File: src/rtl/mbist_march_element_engine_if.sv
// Bundle of every signal that crosses between the March controller / SRAM side
// and the element engine.
//   slave  : the engine's view (commands and read data in, SRAM controls and
//            status out)
//   master : the controller / SRAM-model view (the mirror image)
// Command group : elem_start, elem_dir, elem_nops, elem_ops, abort, clr_fail
// SRAM group    : mem_addr, mem_we, mem_re, mem_wdata, mem_rdata
// Status group  : busy, elem_done, fail, fail_addr, fail_cnt
interface mbist_march_element_engine_if #(
  parameter int ADDR_WIDTH = 16,
  parameter int DATA_WIDTH = 8
);
  logic                  elem_start;
  logic                  elem_dir;
  logic [1:0]            elem_nops;
  logic [5:0]            elem_ops;
  logic                  abort;
  logic                  clr_fail;
  logic [DATA_WIDTH-1:0] mem_rdata;
  logic [ADDR_WIDTH-1:0] mem_addr;
  logic                  mem_we;
  logic                  mem_re;
  logic [DATA_WIDTH-1:0] mem_wdata;
  logic                  busy;
  logic                  elem_done;
  logic                  fail;
  logic [ADDR_WIDTH-1:0] fail_addr;
  logic [7:0]            fail_cnt;

  modport slave (
    input  elem_start, elem_dir, elem_nops, elem_ops, abort, clr_fail, mem_rdata,
    output mem_addr, mem_we, mem_re, mem_wdata, busy, elem_done,
           fail, fail_addr, fail_cnt
  );

  modport master (
    output elem_start, elem_dir, elem_nops, elem_ops, abort, clr_fail, mem_rdata,
    input  mem_addr, mem_we, mem_re, mem_wdata, busy, elem_done,
           fail, fail_addr, fail_cnt
  );
endinterface

File: src/rtl/mbist_march_element_engine.sv
// Executes one March element (direction + up to three read/write ops per
// address) over addresses 0..ADDR_MAX, checking read data on the following
// cycle and keeping sticky fail status.
// Ports:
//   clk  : rising-edge clock
//   rst  : synchronous, active-high reset
//   bus  : slave side of mbist_march_element_engine_if (command, SRAM, status)
// All SRAM controls and status outputs are registered.
module mbist_march_element_engine #(
  parameter int ADDR_WIDTH = 16,
  parameter int DATA_WIDTH = 8,
  parameter int ADDR_MAX   = (2**ADDR_WIDTH)-1
) (
  input  logic                        clk,
  input  logic                        rst,
  mbist_march_element_engine_if.slave bus
);

  localparam logic [ADDR_WIDTH-1:0] ADDR_LAST = ADDR_WIDTH'(ADDR_MAX);
  localparam logic [ADDR_WIDTH-1:0] ADDR_ONE  = ADDR_WIDTH'(1);

  typedef enum logic [1:0] {IDLE, RUN, DRAIN, DONE} state_t;

  state_t                state_q, state_d;
  logic                  dir_q, dir_d;
  logic [1:0]            nops_q, nops_d;
  logic [5:0]            ops_q, ops_d;
  // addr_q / idx_q identify the operation currently on the SRAM bus.
  logic [ADDR_WIDTH-1:0] addr_q, addr_d;
  logic [1:0]            idx_q, idx_d;

  // Compare pipeline: rd_exp_q belongs to the read on the bus this cycle,
  // cmp_* to the read whose data is arriving this cycle.
  logic                  rd_exp_q;
  logic                  cmp_valid_q;
  logic                  cmp_exp_q;
  logic [ADDR_WIDTH-1:0] cmp_addr_q;

  logic [1:0]            op_d;
  logic                  issue_d;
  logic                  we_d, re_d, busy_d, done_d, exp_d;
  logic [DATA_WIDTH-1:0] wdata_d;
  logic [ADDR_WIDTH-1:0] maddr_d;
  logic                  mismatch;

  function automatic logic [1:0] op_at(input logic [5:0] ops, input logic [1:0] idx);
    case (idx)
      2'd0:    op_at = ops[1:0];
      2'd1:    op_at = ops[3:2];
      default: op_at = ops[5:4];
    endcase
  endfunction

  // State register, sweep counters, registered outputs and fail status.
  always_ff @(posedge clk) begin
    // NOTE: every sequential assignment is non-blocking so all registers see
    // the pre-edge values of each other, independent of statement order.
    if (rst) begin
      state_q       <= IDLE;
      dir_q         <= 1'b0;
      nops_q        <= '0;
      ops_q         <= '0;
      addr_q        <= '0;
      idx_q         <= '0;
      rd_exp_q      <= 1'b0;
      cmp_valid_q   <= 1'b0;
      cmp_exp_q     <= 1'b0;
      cmp_addr_q    <= '0;
      bus.mem_addr  <= '0;
      bus.mem_we    <= 1'b0;
      bus.mem_re    <= 1'b0;
      bus.mem_wdata <= '0;
      bus.busy      <= 1'b0;
      bus.elem_done <= 1'b0;
      bus.fail      <= 1'b0;
      bus.fail_addr <= '0;
      bus.fail_cnt  <= '0;
    end else begin
      state_q       <= state_d;
      dir_q         <= dir_d;
      nops_q        <= nops_d;
      ops_q         <= ops_d;
      addr_q        <= addr_d;
      idx_q         <= idx_d;
      rd_exp_q      <= exp_d;
      // A read issued in the cycle abort is seen is never compared.
      cmp_valid_q   <= bus.mem_re && !bus.abort;
      cmp_exp_q     <= rd_exp_q;
      cmp_addr_q    <= bus.mem_addr;
      bus.mem_addr  <= maddr_d;
      bus.mem_we    <= we_d;
      bus.mem_re    <= re_d;
      bus.mem_wdata <= wdata_d;
      bus.busy      <= busy_d;
      bus.elem_done <= done_d;
      if (bus.clr_fail) begin
        bus.fail      <= 1'b0;
        bus.fail_addr <= '0;
        bus.fail_cnt  <= '0;
      end else if (mismatch && !bus.abort) begin
        bus.fail <= 1'b1;
        if (!bus.fail) bus.fail_addr <= cmp_addr_q;
        if (bus.fail_cnt != 8'hFF) bus.fail_cnt <= bus.fail_cnt + 8'd1;
      end
    end
  end

  // Next state and sweep counters.
  always_comb begin
    // NOTE: every variable gets a default before the case so no path leaves
    // it unassigned, which would otherwise infer a latch.
    state_d = state_q;
    dir_d   = dir_q;
    nops_d  = nops_q;
    ops_d   = ops_q;
    addr_d  = addr_q;
    idx_d   = idx_q;
    case (state_q)
      IDLE: begin
        if (bus.elem_start) begin
          if (bus.elem_nops != 2'd0) begin
            state_d = RUN;
            dir_d   = bus.elem_dir;
            nops_d  = bus.elem_nops;
            ops_d   = bus.elem_ops;
            addr_d  = bus.elem_dir ? ADDR_LAST : '0;
            idx_d   = 2'd0;
          end else begin
            state_d = DONE;
          end
        end
      end
      RUN: begin
        if (idx_q == nops_q - 2'd1) begin
          idx_d = 2'd0;
          // The counter stops at the final address instead of wrapping.
          if (addr_q == (dir_q ? '0 : ADDR_LAST)) state_d = DRAIN;
          else addr_d = dir_q ? addr_q - ADDR_ONE : addr_q + ADDR_ONE;
        end else begin
          idx_d = idx_q + 2'd1;
        end
      end
      DRAIN:   state_d = DONE;
      default: state_d = IDLE;
    endcase
    if (bus.abort) state_d = IDLE;
  end

  // Values the output registers take at the next edge, derived from the next
  // state so the first op appears the cycle after start is sampled.
  always_comb begin
    issue_d = (state_d == RUN);
    op_d    = op_at(ops_d, idx_d);
    we_d    = issue_d && op_d[1];
    re_d    = issue_d && !op_d[1];
    exp_d   = op_d[0];
    wdata_d = we_d ? {DATA_WIDTH{op_d[0]}} : bus.mem_wdata;
    maddr_d = issue_d ? addr_d : bus.mem_addr;
    busy_d  = (state_d == RUN) || (state_d == DRAIN);
    done_d  = (state_d == DONE);
    mismatch = cmp_valid_q && (bus.mem_rdata != {DATA_WIDTH{cmp_exp_q}});
  end

endmodule

File: src/flat_wrapper.sv
// flat-port wrapper written by rule: the top's interface ports become plain ports
module mbist_march_element_engine_flat 
#(
  parameter int ADDR_WIDTH = 16,
  parameter int DATA_WIDTH = 8,
  parameter int ADDR_MAX   = (2**ADDR_WIDTH)-1
)
  (clk, rst, bus_elem_start, bus_elem_dir, bus_elem_nops, bus_elem_ops, bus_abort, bus_clr_fail, bus_mem_rdata, bus_mem_addr, bus_mem_we, bus_mem_re, bus_mem_wdata, bus_busy, bus_elem_done, bus_fail, bus_fail_addr, bus_fail_cnt);
  mbist_march_element_engine_if #(.ADDR_WIDTH(ADDR_WIDTH), .DATA_WIDTH(DATA_WIDTH)) bus_i ();
  input  logic clk;
  input  logic rst;
  input wire logic [$bits(bus_i.elem_start)-1:0] bus_elem_start;
  input wire logic [$bits(bus_i.elem_dir)-1:0] bus_elem_dir;
  input wire logic [$bits(bus_i.elem_nops)-1:0] bus_elem_nops;
  input wire logic [$bits(bus_i.elem_ops)-1:0] bus_elem_ops;
  input wire logic [$bits(bus_i.abort)-1:0] bus_abort;
  input wire logic [$bits(bus_i.clr_fail)-1:0] bus_clr_fail;
  input wire logic [$bits(bus_i.mem_rdata)-1:0] bus_mem_rdata;
  output wire logic [$bits(bus_i.mem_addr)-1:0] bus_mem_addr;
  output wire logic [$bits(bus_i.mem_we)-1:0] bus_mem_we;
  output wire logic [$bits(bus_i.mem_re)-1:0] bus_mem_re;
  output wire logic [$bits(bus_i.mem_wdata)-1:0] bus_mem_wdata;
  output wire logic [$bits(bus_i.busy)-1:0] bus_busy;
  output wire logic [$bits(bus_i.elem_done)-1:0] bus_elem_done;
  output wire logic [$bits(bus_i.fail)-1:0] bus_fail;
  output wire logic [$bits(bus_i.fail_addr)-1:0] bus_fail_addr;
  output wire logic [$bits(bus_i.fail_cnt)-1:0] bus_fail_cnt;
  assign bus_i.elem_start = bus_elem_start;
  assign bus_i.elem_dir = bus_elem_dir;
  assign bus_i.elem_nops = bus_elem_nops;
  assign bus_i.elem_ops = bus_elem_ops;
  assign bus_i.abort = bus_abort;
  assign bus_i.clr_fail = bus_clr_fail;
  assign bus_i.mem_rdata = bus_mem_rdata;
  assign bus_mem_addr = bus_i.mem_addr;
  assign bus_mem_we = bus_i.mem_we;
  assign bus_mem_re = bus_i.mem_re;
  assign bus_mem_wdata = bus_i.mem_wdata;
  assign bus_busy = bus_i.busy;
  assign bus_elem_done = bus_i.elem_done;
  assign bus_fail = bus_i.fail;
  assign bus_fail_addr = bus_i.fail_addr;
  assign bus_fail_cnt = bus_i.fail_cnt;
  mbist_march_element_engine #(.ADDR_WIDTH(ADDR_WIDTH), .DATA_WIDTH(DATA_WIDTH), .ADDR_MAX(ADDR_MAX)) u_core (.clk(clk), .rst(rst), .bus(bus_i));
endmodule
File: config.mk
export PLATFORM = asap7
export DESIGN_NAME = mbist_march_element_engine_flat
export DESIGN_NICKNAME = d
export VERILOG_FILES = /design/src/rtl/mbist_march_element_engine_if.sv /design/src/rtl/mbist_march_element_engine.sv /design/src/flat_wrapper.sv
export SDC_FILE = /design/constraint.sdc
export NUM_CORES = 1
export LEC_CHECK = 0
export BUFFER_PORTS_ARGS = -buffer_cell BUFx2_ASAP7_75t_R
export CORE_ASPECT_RATIO = 1.4
export CORE_UTILIZATION = 60
export CORNER = TC
export DETAILED_ROUTE_END_ITERATION = 10
export GPL_TIMING_DRIVEN = 0
export HOLD_SLACK_MARGIN = 5.0
export PLACE_DENSITY = 0.81
export SYNTH_ARGS = -nofsm -noshare
export SYNTH_HDL_FRONTEND = slang
export SYNTH_SLANG_ARGS = --single-unit
File: constraint.sdc
# times in ps, capacitances in fF
create_clock -name clk -period 1140 [get_ports clk]
set_input_delay 57 -clock clk [delete_from_list [all_inputs] [get_ports clk]]
set_output_delay 57 -clock clk [all_outputs]
set_load 1 [all_outputs]
==> results of run 1 <==
[metrics by stage]
stage	utilization	power, mW	hold WS (ps)
2_1_floorplan	-	0.144	48.9
3_3_place_gp	0.679	0.152	49.2
3_5_place_dp	0.679	0.153	49.2
4_1_cts	0.699	0.212	10.8
5_1_grt	0.699	0.217	9.06
6_report	0.699	0.212	12.8
[kinds of logic (layout without fill, tap and decap cells)]
logic type	after synthesis	count (layout)
DFF	94	94
adders and majority gates	1	1
AOI/OAI and AO/OA	143	143
and+or+nand+nor	209	209
xor gates and xnor gates	10	10
buffers and inverters	137	226
[metal layers]
metal / wire (um) / GRT usage / up-vias
M1: - / - / 2181
M2: 492 / 0.200 / 2871
M3: 788 / 0.236 / 284
M4: 103 / 0.0226 / 58
M5: 47 / 0.0313 / 0
M6: 0 / 0 / 0
M7: 0 / 0 / -
[cells in the final DEF (no fill, tap or decap), types with 5 or more instances in the layout]
cell type,count
BUFx2_ASAP7_75t_R,108
DFFHQNx1_ASAP7_75t_R,94
INVx1_ASAP7_75t_R,90
NOR2x1_ASAP7_75t_R,45
NAND2x1_ASAP7_75t_R,35
OA211x2_ASAP7_75t_R,34
OA21x2_ASAP7_75t_R,33
AND3x1_ASAP7_75t_R,23
OR3x1_ASAP7_75t_R,22
AO21x1_ASAP7_75t_R,22
AND2x2_ASAP7_75t_R,18
AOI21x1_ASAP7_75t_R,17
OR2x2_ASAP7_75t_R,16
OR4x1_ASAP7_75t_R,14
AND4x1_ASAP7_75t_R,13
BUFx4_ASAP7_75t_R,9
OR5x1_ASAP7_75t_R,8
AO221x1_ASAP7_75t_R,8
BUFx3_ASAP7_75t_R,7
NAND3x1_ASAP7_75t_R,7
OAI21x1_ASAP7_75t_R,7
XNOR2x2_ASAP7_75t_R,6
AOI22x1_ASAP7_75t_R,5
NOR3x1_ASAP7_75t_R,5
OA22x2_ASAP7_75t_R,5
[power by group]
group / switching, mW / internal, mW
combinational: 0.0222 / 0.0195
clock: 0.0362 / 0.0263
sequential: 0.00348 / 0.104
total: 0.0619 / 0.150
[Yosys cell counts, drive strengths merged]
cell	instances	area [um2]
AND2	18	1.57
AND3	23	2.01
AND4	13	1.33
AND5	3	0.350
AO21	22	1.92
AO211	1	0.233
AO22	3	0.394
AO221	8	1.17
AO32	1	0.117
AOI21	17	1.98
AOI211	1	0.175
AOI22	5	0.729
AOI221	2	0.408
BUF	46	3.72
DFFHQN	94	27.4
FA	1	0.204
INV	91	3.99
NAND2	35	3.06
NAND3	7	1.12
NOR2	45	3.94
NOR3	5	0.802
OA21	33	3.37
OA211	34	3.97
OA22	5	0.729
OA221	1	0.233
OA222	2	0.350
OA31	1	0.219
OAI21	7	0.816
OR2	16	1.40
OR3	22	1.92
OR4	14	1.43
OR5	8	0.933
XNOR2	7	1.14
XOR2	3	0.481
[area by class of cell]
class                   instances  area share
clock inverters                 6      0.0121
inverters                      91      0.0475
clock buffers                  10      0.0161
plain buffers                  46      0.0442
flip-flops and latches         94       0.326
well taps                      96      0.0333
multi-input cells             363       0.458
repair buffers                 73      0.0633
[worst register-to-register path, stage delays in order, from the launching register on]
cell and delay, ps:
DFFHQNx1_ASAP7_75t_R 53, BUFx3_ASAP7_75t_R 29, INVx2_ASAP7_75t_R 13, BUFx3_ASAP7_75t_R 27, BUFx3_ASAP7_75t_R 34, FAx1_ASAP7_75t_R 56
OR5x1_ASAP7_75t_R 57, OA211x2_ASAP7_75t_R 39, BUFx6f_ASAP7_75t_R 22, OR4x1_ASAP7_75t_R 40, AO221x1_ASAP7_75t_R 34, OR3x1_ASAP7_75t_R 30
OA211x2_ASAP7_75t_R 40, AOI21x1_ASAP7_75t_R 14
[worst max path at each step]
| stage | start | end | cells past startpoint |
|---|---|---|---|
| finish | u_core.dir_q$_SDFFE_PP0P_ | u_core.bus.mem_addr[14]$_SDFFE_PP0P_ | 13 |
| global route | u_core.dir_q$_SDFFE_PP0P_ | u_core.bus.mem_addr[14]$_SDFFE_PP0P_ | 13 |
| CTS | u_core.dir_q$_SDFFE_PP0P_ | u_core.bus.mem_addr[14]$_SDFFE_PP0P_ | 13 |
| detailed placement | u_core.dir_q$_SDFFE_PP0P_ | u_core.bus.mem_addr[14]$_SDFFE_PP0P_ | 13 |
| global placement | u_core.dir_q$_SDFFE_PP0P_ | u_core.bus.mem_addr[14]$_SDFFE_PP0P_ | 13 |
| floorplan | u_core.dir_q$_SDFFE_PP0P_ | u_core.bus.mem_addr[14]$_SDFFE_PP0P_ | 13 |
[registers in the layout, indices dropped and copies added (netlist names), 2 cells and up]
register,count
u_core.addr_q,16
u_core.bus.fail_addr,16
u_core.bus.mem_addr,16
u_core.cmp_addr_q,16
u_core.bus.fail_cnt,8
u_core.ops_q,6
u_core.idx_q,2
u_core.nops_q,2
u_core.state_q,2
==> summary by stage, run 1 <==
Clocking
The clock insertion delay at the later pin of the skew report is between 60 and 70 ps. The cell chosen for the clock root is BUFx4_ASAP7_75t_R. Counting the buffers created by CTS gives 9. After clock tree synthesis, the setup repair step added 0 buffers. The number of hold buffers added after CTS was 0.

TritonCTS built the clock tree. The TritonCTS sink count is 94. In this run the number of H-tree levels came out at 3.

The maximum buffer depth of the clock tree is 2. The post-cts sizing count is 0. After clock tree synthesis, the clock-pin slew on the worst setup and hold paths is 30 ps.

Setup path
STA classifies the critical path endpoint as a register. Counting stages on the worst path, the most repeated cell is BUFx3_ASAP7_75t_R. The destination of the worst register-to-register timing path is u_core.bus.mem_addr[14]$_SDFFE_PP0P_. The worst reg2reg path startpoint is u_core.dir_q$_SDFFE_PP0P_. Measured in cells, the most critical reg-to-reg path has a length of 13. The highest fanout seen on the critical path is 10.

The type of origin of the critical path is a register. The critical path goes through BUFx3, INVx2, BUFx3, BUFx3, FAx1, OR5x1, OA211x2, BUFx6f, OR4x1, AO221x1, OR3x1, OA211x2, AOI21x1. In this design, the largest share of critical-path delay is due to compound AO/OA/AOI/OAI gates. The slowest stage of the critical path belongs to the cell OR5x1_ASAP7_75t_R. The setup path with the least slack is of type register to register. The critical path contains buffers and inverters numbering 5 combined. The worst reg-to-reg setup slack is 639 ps. The worst endpoint required time is 1191 ps. The signal arrival time at the worst endpoint is 553 ps. For this run, the slowest stage of the critical path takes 57 ps.

Yosys
The largest family of logic cells by synthesized area is simple AND/OR/NAND/NOR gates. For this run, the number of Yosys warnings is 1. The post-synthesis simple-gate area fraction is 0.270. The sequential share of the synthesized area is 0.372. Of the total synthesized cell area, the portion taken by XOR and XNOR cells is 0.0220. The cell area that synthesis handed to floorplanning was about 74 um2. The distinct cell type count of the synthesized netlist is 39. The post-synthesis compound-gate area fraction was 0.228. The post-synthesis average cell area is ~0.12 um2.

The adder-cell area share of the yosys netlist is 0.00277. The register bit total from synthesis is 94. Synthesis produced about 590 cells. The net count after synthesis is 617.

Floorplanning
The number of I/O pins is between 70 and 80. The standard-cell row count is 48. The height of the die is 15.1 um. The die is 11.4 um wide. The initial standard-cell utilization of the core is 0.612. The total area inside the core boundary comes to about 120 um2. The total die area is around 170 um2.

Finish
The post-layout instance area is 84.1 um2. After the last flow step, the layout net total stands at 701. The area growth from synthesis to layout is 14.3%. In the final layout, the multi-input gates occupy between 30 and 40 um2. The count of antenna diodes in the layout is 0. Of the cells placed in the final design, the portion with a size suffix greater than 1 is 0.375. The area used by sequential logic in the layout is 27.4 um2.

The filler cell count is between 600 and 700. The number of non-filler instances in the completed layout is ~780.

Hold path
The path class of the tightest hold or removal check is input port to register. The worst hold path terminates at u_core.state_q[0]$_SDFF_PP0_. The worst hold path begins at bus_abort. Counting instances, the worst hold path has a depth of 2.

Timing
The number of pins with negative max-slew slack in the final report is 0. The worst pin sits at a relative slew slack of 0.603. The worst path meets setup with 639 ps of slack.

The final sum of negative setup slack is 0 ps. The ratio of final minimum period to clock period is 0.440. Setup repair after global routing left no endpoint under its margin.

The worst clock skew is roughly 5.3 ps. Setup violations remaining at the end of the flow were counted as 0. The hold violation total from the final report was 0. Static timing analysis puts the maximum clock frequency at about 2.0 GHz. The transition time of the tightest slew-check pin is roughly 130 ps. The minimum clock period is 501 ps.

Routing
The pre-antenna-repair detailed-routing pass consisted of 4 iterations. The total detailed-routing wirelength is 1.43 mm. The number of vias in the routed layout is between 5000 and 6000. The remaining routing DRC violations is 0. The first-iteration detailed-routing DRC count is 163.

In this run the remaining antenna-violating nets after routing total 0. The mean number of vias per cell is 6.92. After detailed routing, the average wire length per cell comes to 1.84 um.

GRT
Across every metal layer, demand over resource in global routing totals 0.102. The sum of overflow across all layers after global routing is 0. The via count of the first global-routing pass was 5188. The first global-routing pass estimated 2.29 mm of wire. Entering global routing, the biggest net connects 18 pins.

Placement
The instance count after placement with tap cells included is 763. The setup slack at placement is approximately 650 ps. Summing all placed instances gives a cell area of between 80 and 90 um2. The wire-length estimate of the detail-placed layout is about 1.1 mm. The port buffer count is 73.

Routability-driven placement finished with a final weighted congestion of 0.541.

Status
The flow ran to the end, and the final reports show no timing, DRC or antenna violations.

Power
The ratio of total power to cell area is 2520 nW/um2. The peak ir drop on the vdd network is 1.57 mV. For this design the static power due to leakage is 76.4 nW.

Run
The number of violations of the max-capacitance limit is 0.
Power figures use the tool's default switching activity.
==> run 2: changes to the inputs <==
Settings changed: CORE_UTILIZATION 60 to 53, PLACE_DENSITY 0.81 to 0.75.
Clock period 1140 ps to 450 ps, I/O delays scaled along.
==> run 2 against run 1 <==
Effect of this change: sequential power grew to 2.5 times the previous value; worst setup slack worse by 620 ps; clock power grew to 2.5 times the previous value; combinational power grew to 2.6 times the previous value; final area is 1.9% higher; utilization is 6.9 points lower; clock skew is 0.42 ps lower; count of clock-buffer cells in the layout is 2 higher; hold slack worse by 5.1 ps; fmax is 16% higher; critical path type unchanged; largest cell class unchanged; largest power group unchanged.
==> summary by stage, run 2 (same netlist as run 1, synthesis figures left out) <==
Status
The run finished with clean final reports.

GRT
Global routing finished with a remaining overflow of 0. The first global-routing pass estimated 2.36 mm of wire. The global-route usage over all layers is 0.0969. Entering global routing, the biggest net connects 17 pins. The via count of the first global-routing pass is 5111.

Setup path
STA puts the critical path data required time at roughly 500 ps. The signal arrival time at the worst endpoint is 482 ps. By instance count, the cell type seen most on the critical path is BUFx6f_ASAP7_75t_R. The number of buffers and inverters on the critical path is 4.

The worst setup path is captured at a register. On the critical path the largest part of the delay comes from compound AO/OA/AOI/OAI gates. For flop-to-flop paths, the worst setup slack is around 19 ps. The critical path class is register to register. In this run the critical register-to-register path is captured at u_core.bus.mem_addr[14]$_SDFFE_PP0P_. The worst reg2reg path startpoint is u_core.dir_q$_SDFFE_PP0P_. The maximum cell stage delay along the critical path is 57 ps. Of all nets on the critical path, the largest fanout is 19.

The type of origin of the critical path is a register. Traced cell by cell, the critical path runs through BUFx6f, INVx2, BUFx6f, FAx1, OR5x1, OA211x2, BUFx6f, OR4x1, AO221x1, OR3x1, OA211x2, AOI21x1. The cell with the largest stage delay on the worst path is DFFHQNx1_ASAP7_75t_R.

The number of cells on the worst reg-to-reg path is 12. The launching instance or port of the critical path is u_core.dir_q$_SDFFE_PP0P_.

Routing
Dividing the detail-routed via count by the number of cells gives 6.86. The routed design uses between 800 and 900 um of M3 wire. The first-iteration detailed-routing DRC count is roughly 170. In the routed design, unresolved DRC markers number 0. The routed length on M4 is 107 um. The detailed router placed 5512 vias in this run. The top metal layer carrying routed signals is M5. The total detailed-routing wirelength is 1.47 mm. The wire length per cell after detailed routing is 1.84 um. For this block, wires on M2 add up to 491 um. For this run, the detailed router's first-pass iteration total came to 4.

The number of antenna-violating nets in the routed design is 0.

Finish
The relative area change from synthesis to final layout is 16.5%. The filler cell count is 743. The footprint of the multi-input gates is 38.5 um2. In the layout the commonest cells are BUFx2_ASAP7_75t_R (124), DFFHQNx1_ASAP7_75t_R (94), INVx1_ASAP7_75t_R (90). The end-of-flow core utilization is 0.630. 0 antenna diodes ended up in the layout. The library cell used most frequently in the layout, excluding fill and tap cells, is BUFx2_ASAP7_75t_R. The sequential cells in the finished layout cover a total of 27.4 um2. Of the cells placed in the final design, the portion with a size suffix greater than 1 is 0.391. The net count of the finished layout is 719.

After routing the design area is 85.8 um2.

Floorplanning
The die covers 191 um2. The core region is 136 um2. For this design the top-level I/O count stands at 75. In this run the core area contains 51 standard-cell rows. For this configuration, the core starts out at a cell density of 0.541. The floorplan die width is between 10 and 15 um. From bottom edge to top edge, the die measures 15.9 um.

Power
The overall power after layout is 539 uW. The peak ir drop on the vdd network is 3.34 mV. The ratio of total power to cell area is around 6300 nW/um2. The leakage power figure is 78.3 nW.

Clocking
TritonCTS created 9 clock buffers. The cell chosen for the clock root is BUFx4_ASAP7_75t_R. The clock tree from TritonCTS is done.

The TritonCTS sink count is between 90 and 100. The clock edge transition at the registers on the reported setup and hold paths is 30 ps. The level count of the clock H-tree is 3. Clock latency on the worst-skew pair, taken at its later pin, is 66 ps. The clock passes through at most 2 buffers.

Timing
At the pin with the least slew margin, the transition time is roughly 76 ps. The hold violation total from the final report was 0. Setup repair after global routing left no endpoint under its margin. Timing would allow up to 2.32 GHz.

The clock arrives with 4.90 ps of skew. The final sum of negative setup slack is 0 ps. The ratio of final minimum period to clock period is 0.957.

The number of pins with negative max-slew slack in the final report came to 0. For the finished layout, the period the worst path requires is between 400 and 500 ps. Setup violations remaining at the end of the flow were counted as 0.

The headroom to the max-slew limit is 0.764.

Placement
The port buffer count is 73. The routability-driven placement congestion ratio is roughly 0.57. The post-detailed-placement cell area is 82.0 um2.

The estimated wirelength of the detail-placed design is roughly 1.2 mm.

Hold path
Counting instances, the worst hold path has a depth of 5. The worst hold path class is input port to register. The origin of the worst min-delay path is bus_elem_ops[0]. The worst hold path terminates at u_core.ops_q[0]$_SDFF_PP0_.

Run
The tool flagged a number of max-cap violations equal to 0.
[run 2: layout make-up]
cell class / instances / share of cell area
clock buffers: 12 / 0.0180
plain buffers: 45 / 0.0437
multi-input cells: 363 / 0.449
well taps: 102 / 0.0347
repair buffers: 92 / 0.0789
inverters: 91 / 0.0466
clock inverters: 4 / 0.00952
flip-flops and latches: 94 / 0.320
[run 2: power by group]
| group | switching [mW] | internal, mW |
|---|---|---|
| logic | 0.0568 | 0.0517 |
| clock network | 0.0884 | 0.0701 |
| registers | 0.00887 | 0.263 |
[run 2: worst reg2reg max path, delay by kind of cell (launching register included)]
kind / cells / stage delay, ps
flops: 1 / 57
compound gates: 4 / 126
simple gates: 3 / 121
buf+inv: 4 / 84
fa+ha+maj: 1 / 30
[run 2: worst max path at each step]
stage	end	slack, ps	depth (start not counted)
after floorplan	u_core.bus.mem_addr[14]$_SDFFE_PP0P_	3	13
after global placement	u_core.bus.mem_addr[14]$_SDFFE_PP0P_	-24	13
after detailed placement	u_core.bus.mem_addr[14]$_SDFFE_PP0P_	-26	13
after CTS	u_core.bus.mem_addr[14]$_SDFFE_PP0P_	2	13
after global routing	u_core.bus.mem_addr[14]$_SDFFE_PP0P_	6	12
final	u_core.bus.mem_addr[14]$_SDFFE_PP0P_	19	12
[run 2: what timing repair did]
item                       in CTS  in global routing
pin swaps                       1                  1
setup buffers                   2                  2
hold endpoints to repair       12                  0
hold buffers                   15                  0
setup endpoints to repair       4                  2
gates cloned                    0                  0
resized for setup               0                  1
[run 2: metal layers]
| layer | vias up | global-route usage |
|---|---|---|
| M3 | 292 | 0.228 |
| M1 | 2216 | - |
| M5 | 0 | 0.0312 |
| M6 | 0 | 0 |
| M7 | - | 0 |
| M4 | 65 | 0.0173 |
| M2 | 2939 | 0.188 |
[run 2: through the flow]
stage | hold WS, ps | setup slack [ps] | cells
detailed placement | 49.5 | -25.9 | 769
floorplan | 35.9 | 3.46 | 594
finish | 7.68 | 19.4 | 803
global placement | 49.1 | -24.0 | 769
CTS | 5.69 | 2.21 | 802
global route | 6.06 | 6.12 | 803
==> run 3: changes to the inputs <==
Settings changed: CORE_UTILIZATION 53 to 54, CTS_BUF_LIST set to BUFx2_ASAP7_75t_R, PLACE_DENSITY 0.75 to 0.77.
==> run 3 against run 2 <==
Effect of this change: non-clock buffer count up 6; sequential power hardly changed; wire length increased by 3.9%; combinational power is essentially flat; global-route usage increased by 0.41 points; final area shrank 0.17%; largest power group unchanged; fmax decreased by 1.9%; clock skew grew 2.4 ps; critical endpoint unchanged; worst setup slack worse by 8.6 ps; final cell count up 0.50%; count of clock-buffer cells in the layout shrank 3; first-iteration DRC count shrank 12%.
==> summary by stage, run 3 (same netlist as run 1, synthesis figures left out) <==
Status
The flow ran to the end, and the final reports show no timing, DRC or antenna violations.

Finish
The number of non-filler instances in the completed layout is between 800 and 900. The library cells used most frequently in the layout, excluding fill and tap cells, are BUFx2_ASAP7_75t_R (140), DFFHQNx1_ASAP7_75t_R (94), INVx1_ASAP7_75t_R (90). The relative area change from synthesis to final layout is 16.3%. Of the cells placed in the final design, the portion with a size suffix greater than 1 is 0.396. The end-of-flow core utilization is 0.645. The most frequent standard cell in the layout excluding fill and tap cells is BUFx2_ASAP7_75t_R. The repair_antennas step left the layout with diodes totalling 0. For this run, the post-layout net count is a little over 700.

Routing
Dividing the detail-routed wire length by the instance count gives around 1.9 um. The remaining routing DRC violations is 0. The number of vias in the routed layout is 5521. Once detail routing completed, the nets flagged for antenna violations numbered 0. After the first detailed-routing iteration, the DRC count stood at 146. Dividing the detail-routed via count by the number of cells gives between 6 and 7.

The first detailed-routing pass ran for 4 iterations. The final layout contains routed wiring with a total length of approximately 1.5 mm.

Setup path
The signal on the critical path passes through BUFx6f, INVx2, BUFx6f, FAx1, OR5x1, OA211x2, BUFx6f, OR4x1, AO221x1, OR3x1, OA211x2, AOI21x1. For the worst setup path, the data arrival time is slightly below 500 ps. STA classifies the critical path endpoint as a register.

The worst setup path is launched from a register. Among all stages on the critical path, the largest delay is contributed by DFFHQNx1_ASAP7_75t_R. The maximum cell stage delay along the critical path is between 60 and 70 ps. The highest fanout seen on the critical path is 19. Among the stages of the critical path, the cell type that occurs most often is BUFx6f_ASAP7_75t_R. The critical path class is register to register. STA puts the critical path data required time at 506 ps.

GRT
The via count of the first global-routing pass is 5316. The first-pass GRT wire length is 2.43 mm. For this run, the total global-route usage over all layers was measured as 0.101. For this run the aggregate overflow at the end of global routing stands at 0.

The pin count of the biggest net entering global routing is 20.

Floorplanning
The total core area is 133 um2. The floorplan die width is 11.9 um. For this configuration, the core starts out at a cell density of 0.555.

The standard-cell row count is 50. The height of the die is 15.8 um. 75 I/O pins were placed. The total die area is 188 um2.

Clocking
TritonCTS built the clock tree. The TritonCTS sink count is 94. CTS built an H-tree with a depth of 3. The CTS buffer count is 9. The maximum buffer depth of the clock tree is 2. The cell chosen for the clock root is BUFx2_ASAP7_75t_R.

Clock-pin slew was measured on the worst setup and hold paths at 52 ps. The clock insertion delay at the later pin of the skew report is 72 ps.

Placement
Timing analysis after detailed placement gives a worst setup slack of -27.8 ps. The routability-driven placement congestion ratio is 0.564. Detailed placement finished with a half-perimeter wire length of 1.22 mm. The port buffer count is 73. After detailed placement, the design holds a cell count of 767.

Power
The ratio of total power to cell area is 5970 nW/um2. VDD sags by at most ~2.2 mV. The leakage power figure is 77.7 nW.

Timing
After routing, the total negative slack on setup checks comes to 0 ps. At the pin with the least slew margin, the transition time is 76.3 ps. The worst clock skew is 7.31 ps. The hold violation total from the final report was 0.

Setup repair after global routing left no endpoint under its margin. Hold timing on the final database bottoms out at a slack of 8.26 ps. The worst path in the final design needs a cycle of 439 ps, including I/O delays and setup.

The number of pins with negative max-slew slack in the final report is 0. The setup slack after layout is 10.9 ps. The final-report setup violation count is 0. Headroom to the max-slew limit came out at 0.762.

The top achievable clock speed is roughly 2.3 GHz. The ratio of final minimum period to clock period is 0.976.

Hold path
The worst hold path class is input port to register.

Run
The number of violations of the max-capacitance limit is 0.
run 3: cell count changes in the layout (fill, tap and decap cells not counted), sizes merged:
cell / before / now
INV: 93 / 96
BUF: 149 / 152
run 3: per-stage QoR:
step / power (mW) / instance area, um2
finish: 0.511 / 85.6
global route: 0.525 / 85.6
CTS: 0.511 / 85.6
detailed placement: 0.389 / 82.0
global placement: 0.387 / 82.0
floorplan: 0.365 / 73.7
run 3: what timing repair did:
action,CTS,global route
hold endpoints to repair,29,0
setup buffers,2,0
hold buffers,23,0
setup endpoints to repair,5,0
resized for setup,1,0
run 3: worst max-delay path: cells and delay by family (launching register included):
kind | cells | cell delay [ps]
adders and majority gates | 1 | 28
and+or+nand+nor | 3 | 118
buffers and inverters | 4 | 84
DFF | 1 | 62
AOI/OAI and AO/OA | 4 | 126
run 3: area by class of cell:
| cell class | instances | area [um2] |
|---|---|---|
| fill | 734 | 47.1 |
| sequential | 94 | 27.4 |
| buffer | 45 | 3.75 |
| tap | 100 | 2.92 |
| timing repair buffer | 98 | 7.17 |
| inverter | 91 | 3.99 |
| clock inverter | 7 | 1.21 |
| multi-input combinational | 363 | 38.5 |
| clock buffer | 9 | 0.656 |
run 3: power breakdown:
| part | leakage [nW] | switching, mW | internal [mW] |
|---|---|---|---|
| Sequential | 20.9 | 0.00902 | 0.262 |
| Clock | 1.62 | 0.0972 | 0.0323 |
| Combinational | 55.2 | 0.0577 | 0.0521 |
run 3: final timing paths:
check	cells past startpoint	end	from	slack (ps)
min reg2reg	1	u_core.cmp_exp_q$_SDFF_PP0_	u_core.rd_exp_q$_SDFF_PP0_	48
min	5	u_core.cmp_valid_q$_SDFF_PP0_	bus_abort	8
max	12	u_core.bus.mem_addr[14]$_SDFFE_PP0P_	u_core.dir_q$_SDFFE_PP0P_	11
max reg2reg	12	u_core.bus.mem_addr[14]$_SDFFE_PP0P_	u_core.dir_q$_SDFFE_PP0P_	11
run 3: per-layer routing:
metal | GRT usage | up-vias | share of wire | wire length [um]
M1 | - | 2227 | - | -
M2 | 0.193 | 2952 | 0.34 | 516
M3 | 0.238 | 275 | 0.55 | 847
M4 | 0.0194 | 67 | 0.070 | 107
M5 | 0.0331 | 0 | 0.039 | 60
M6 | 0 | 0 | 0 | 0
M7 | 0 | - | 0 | 0
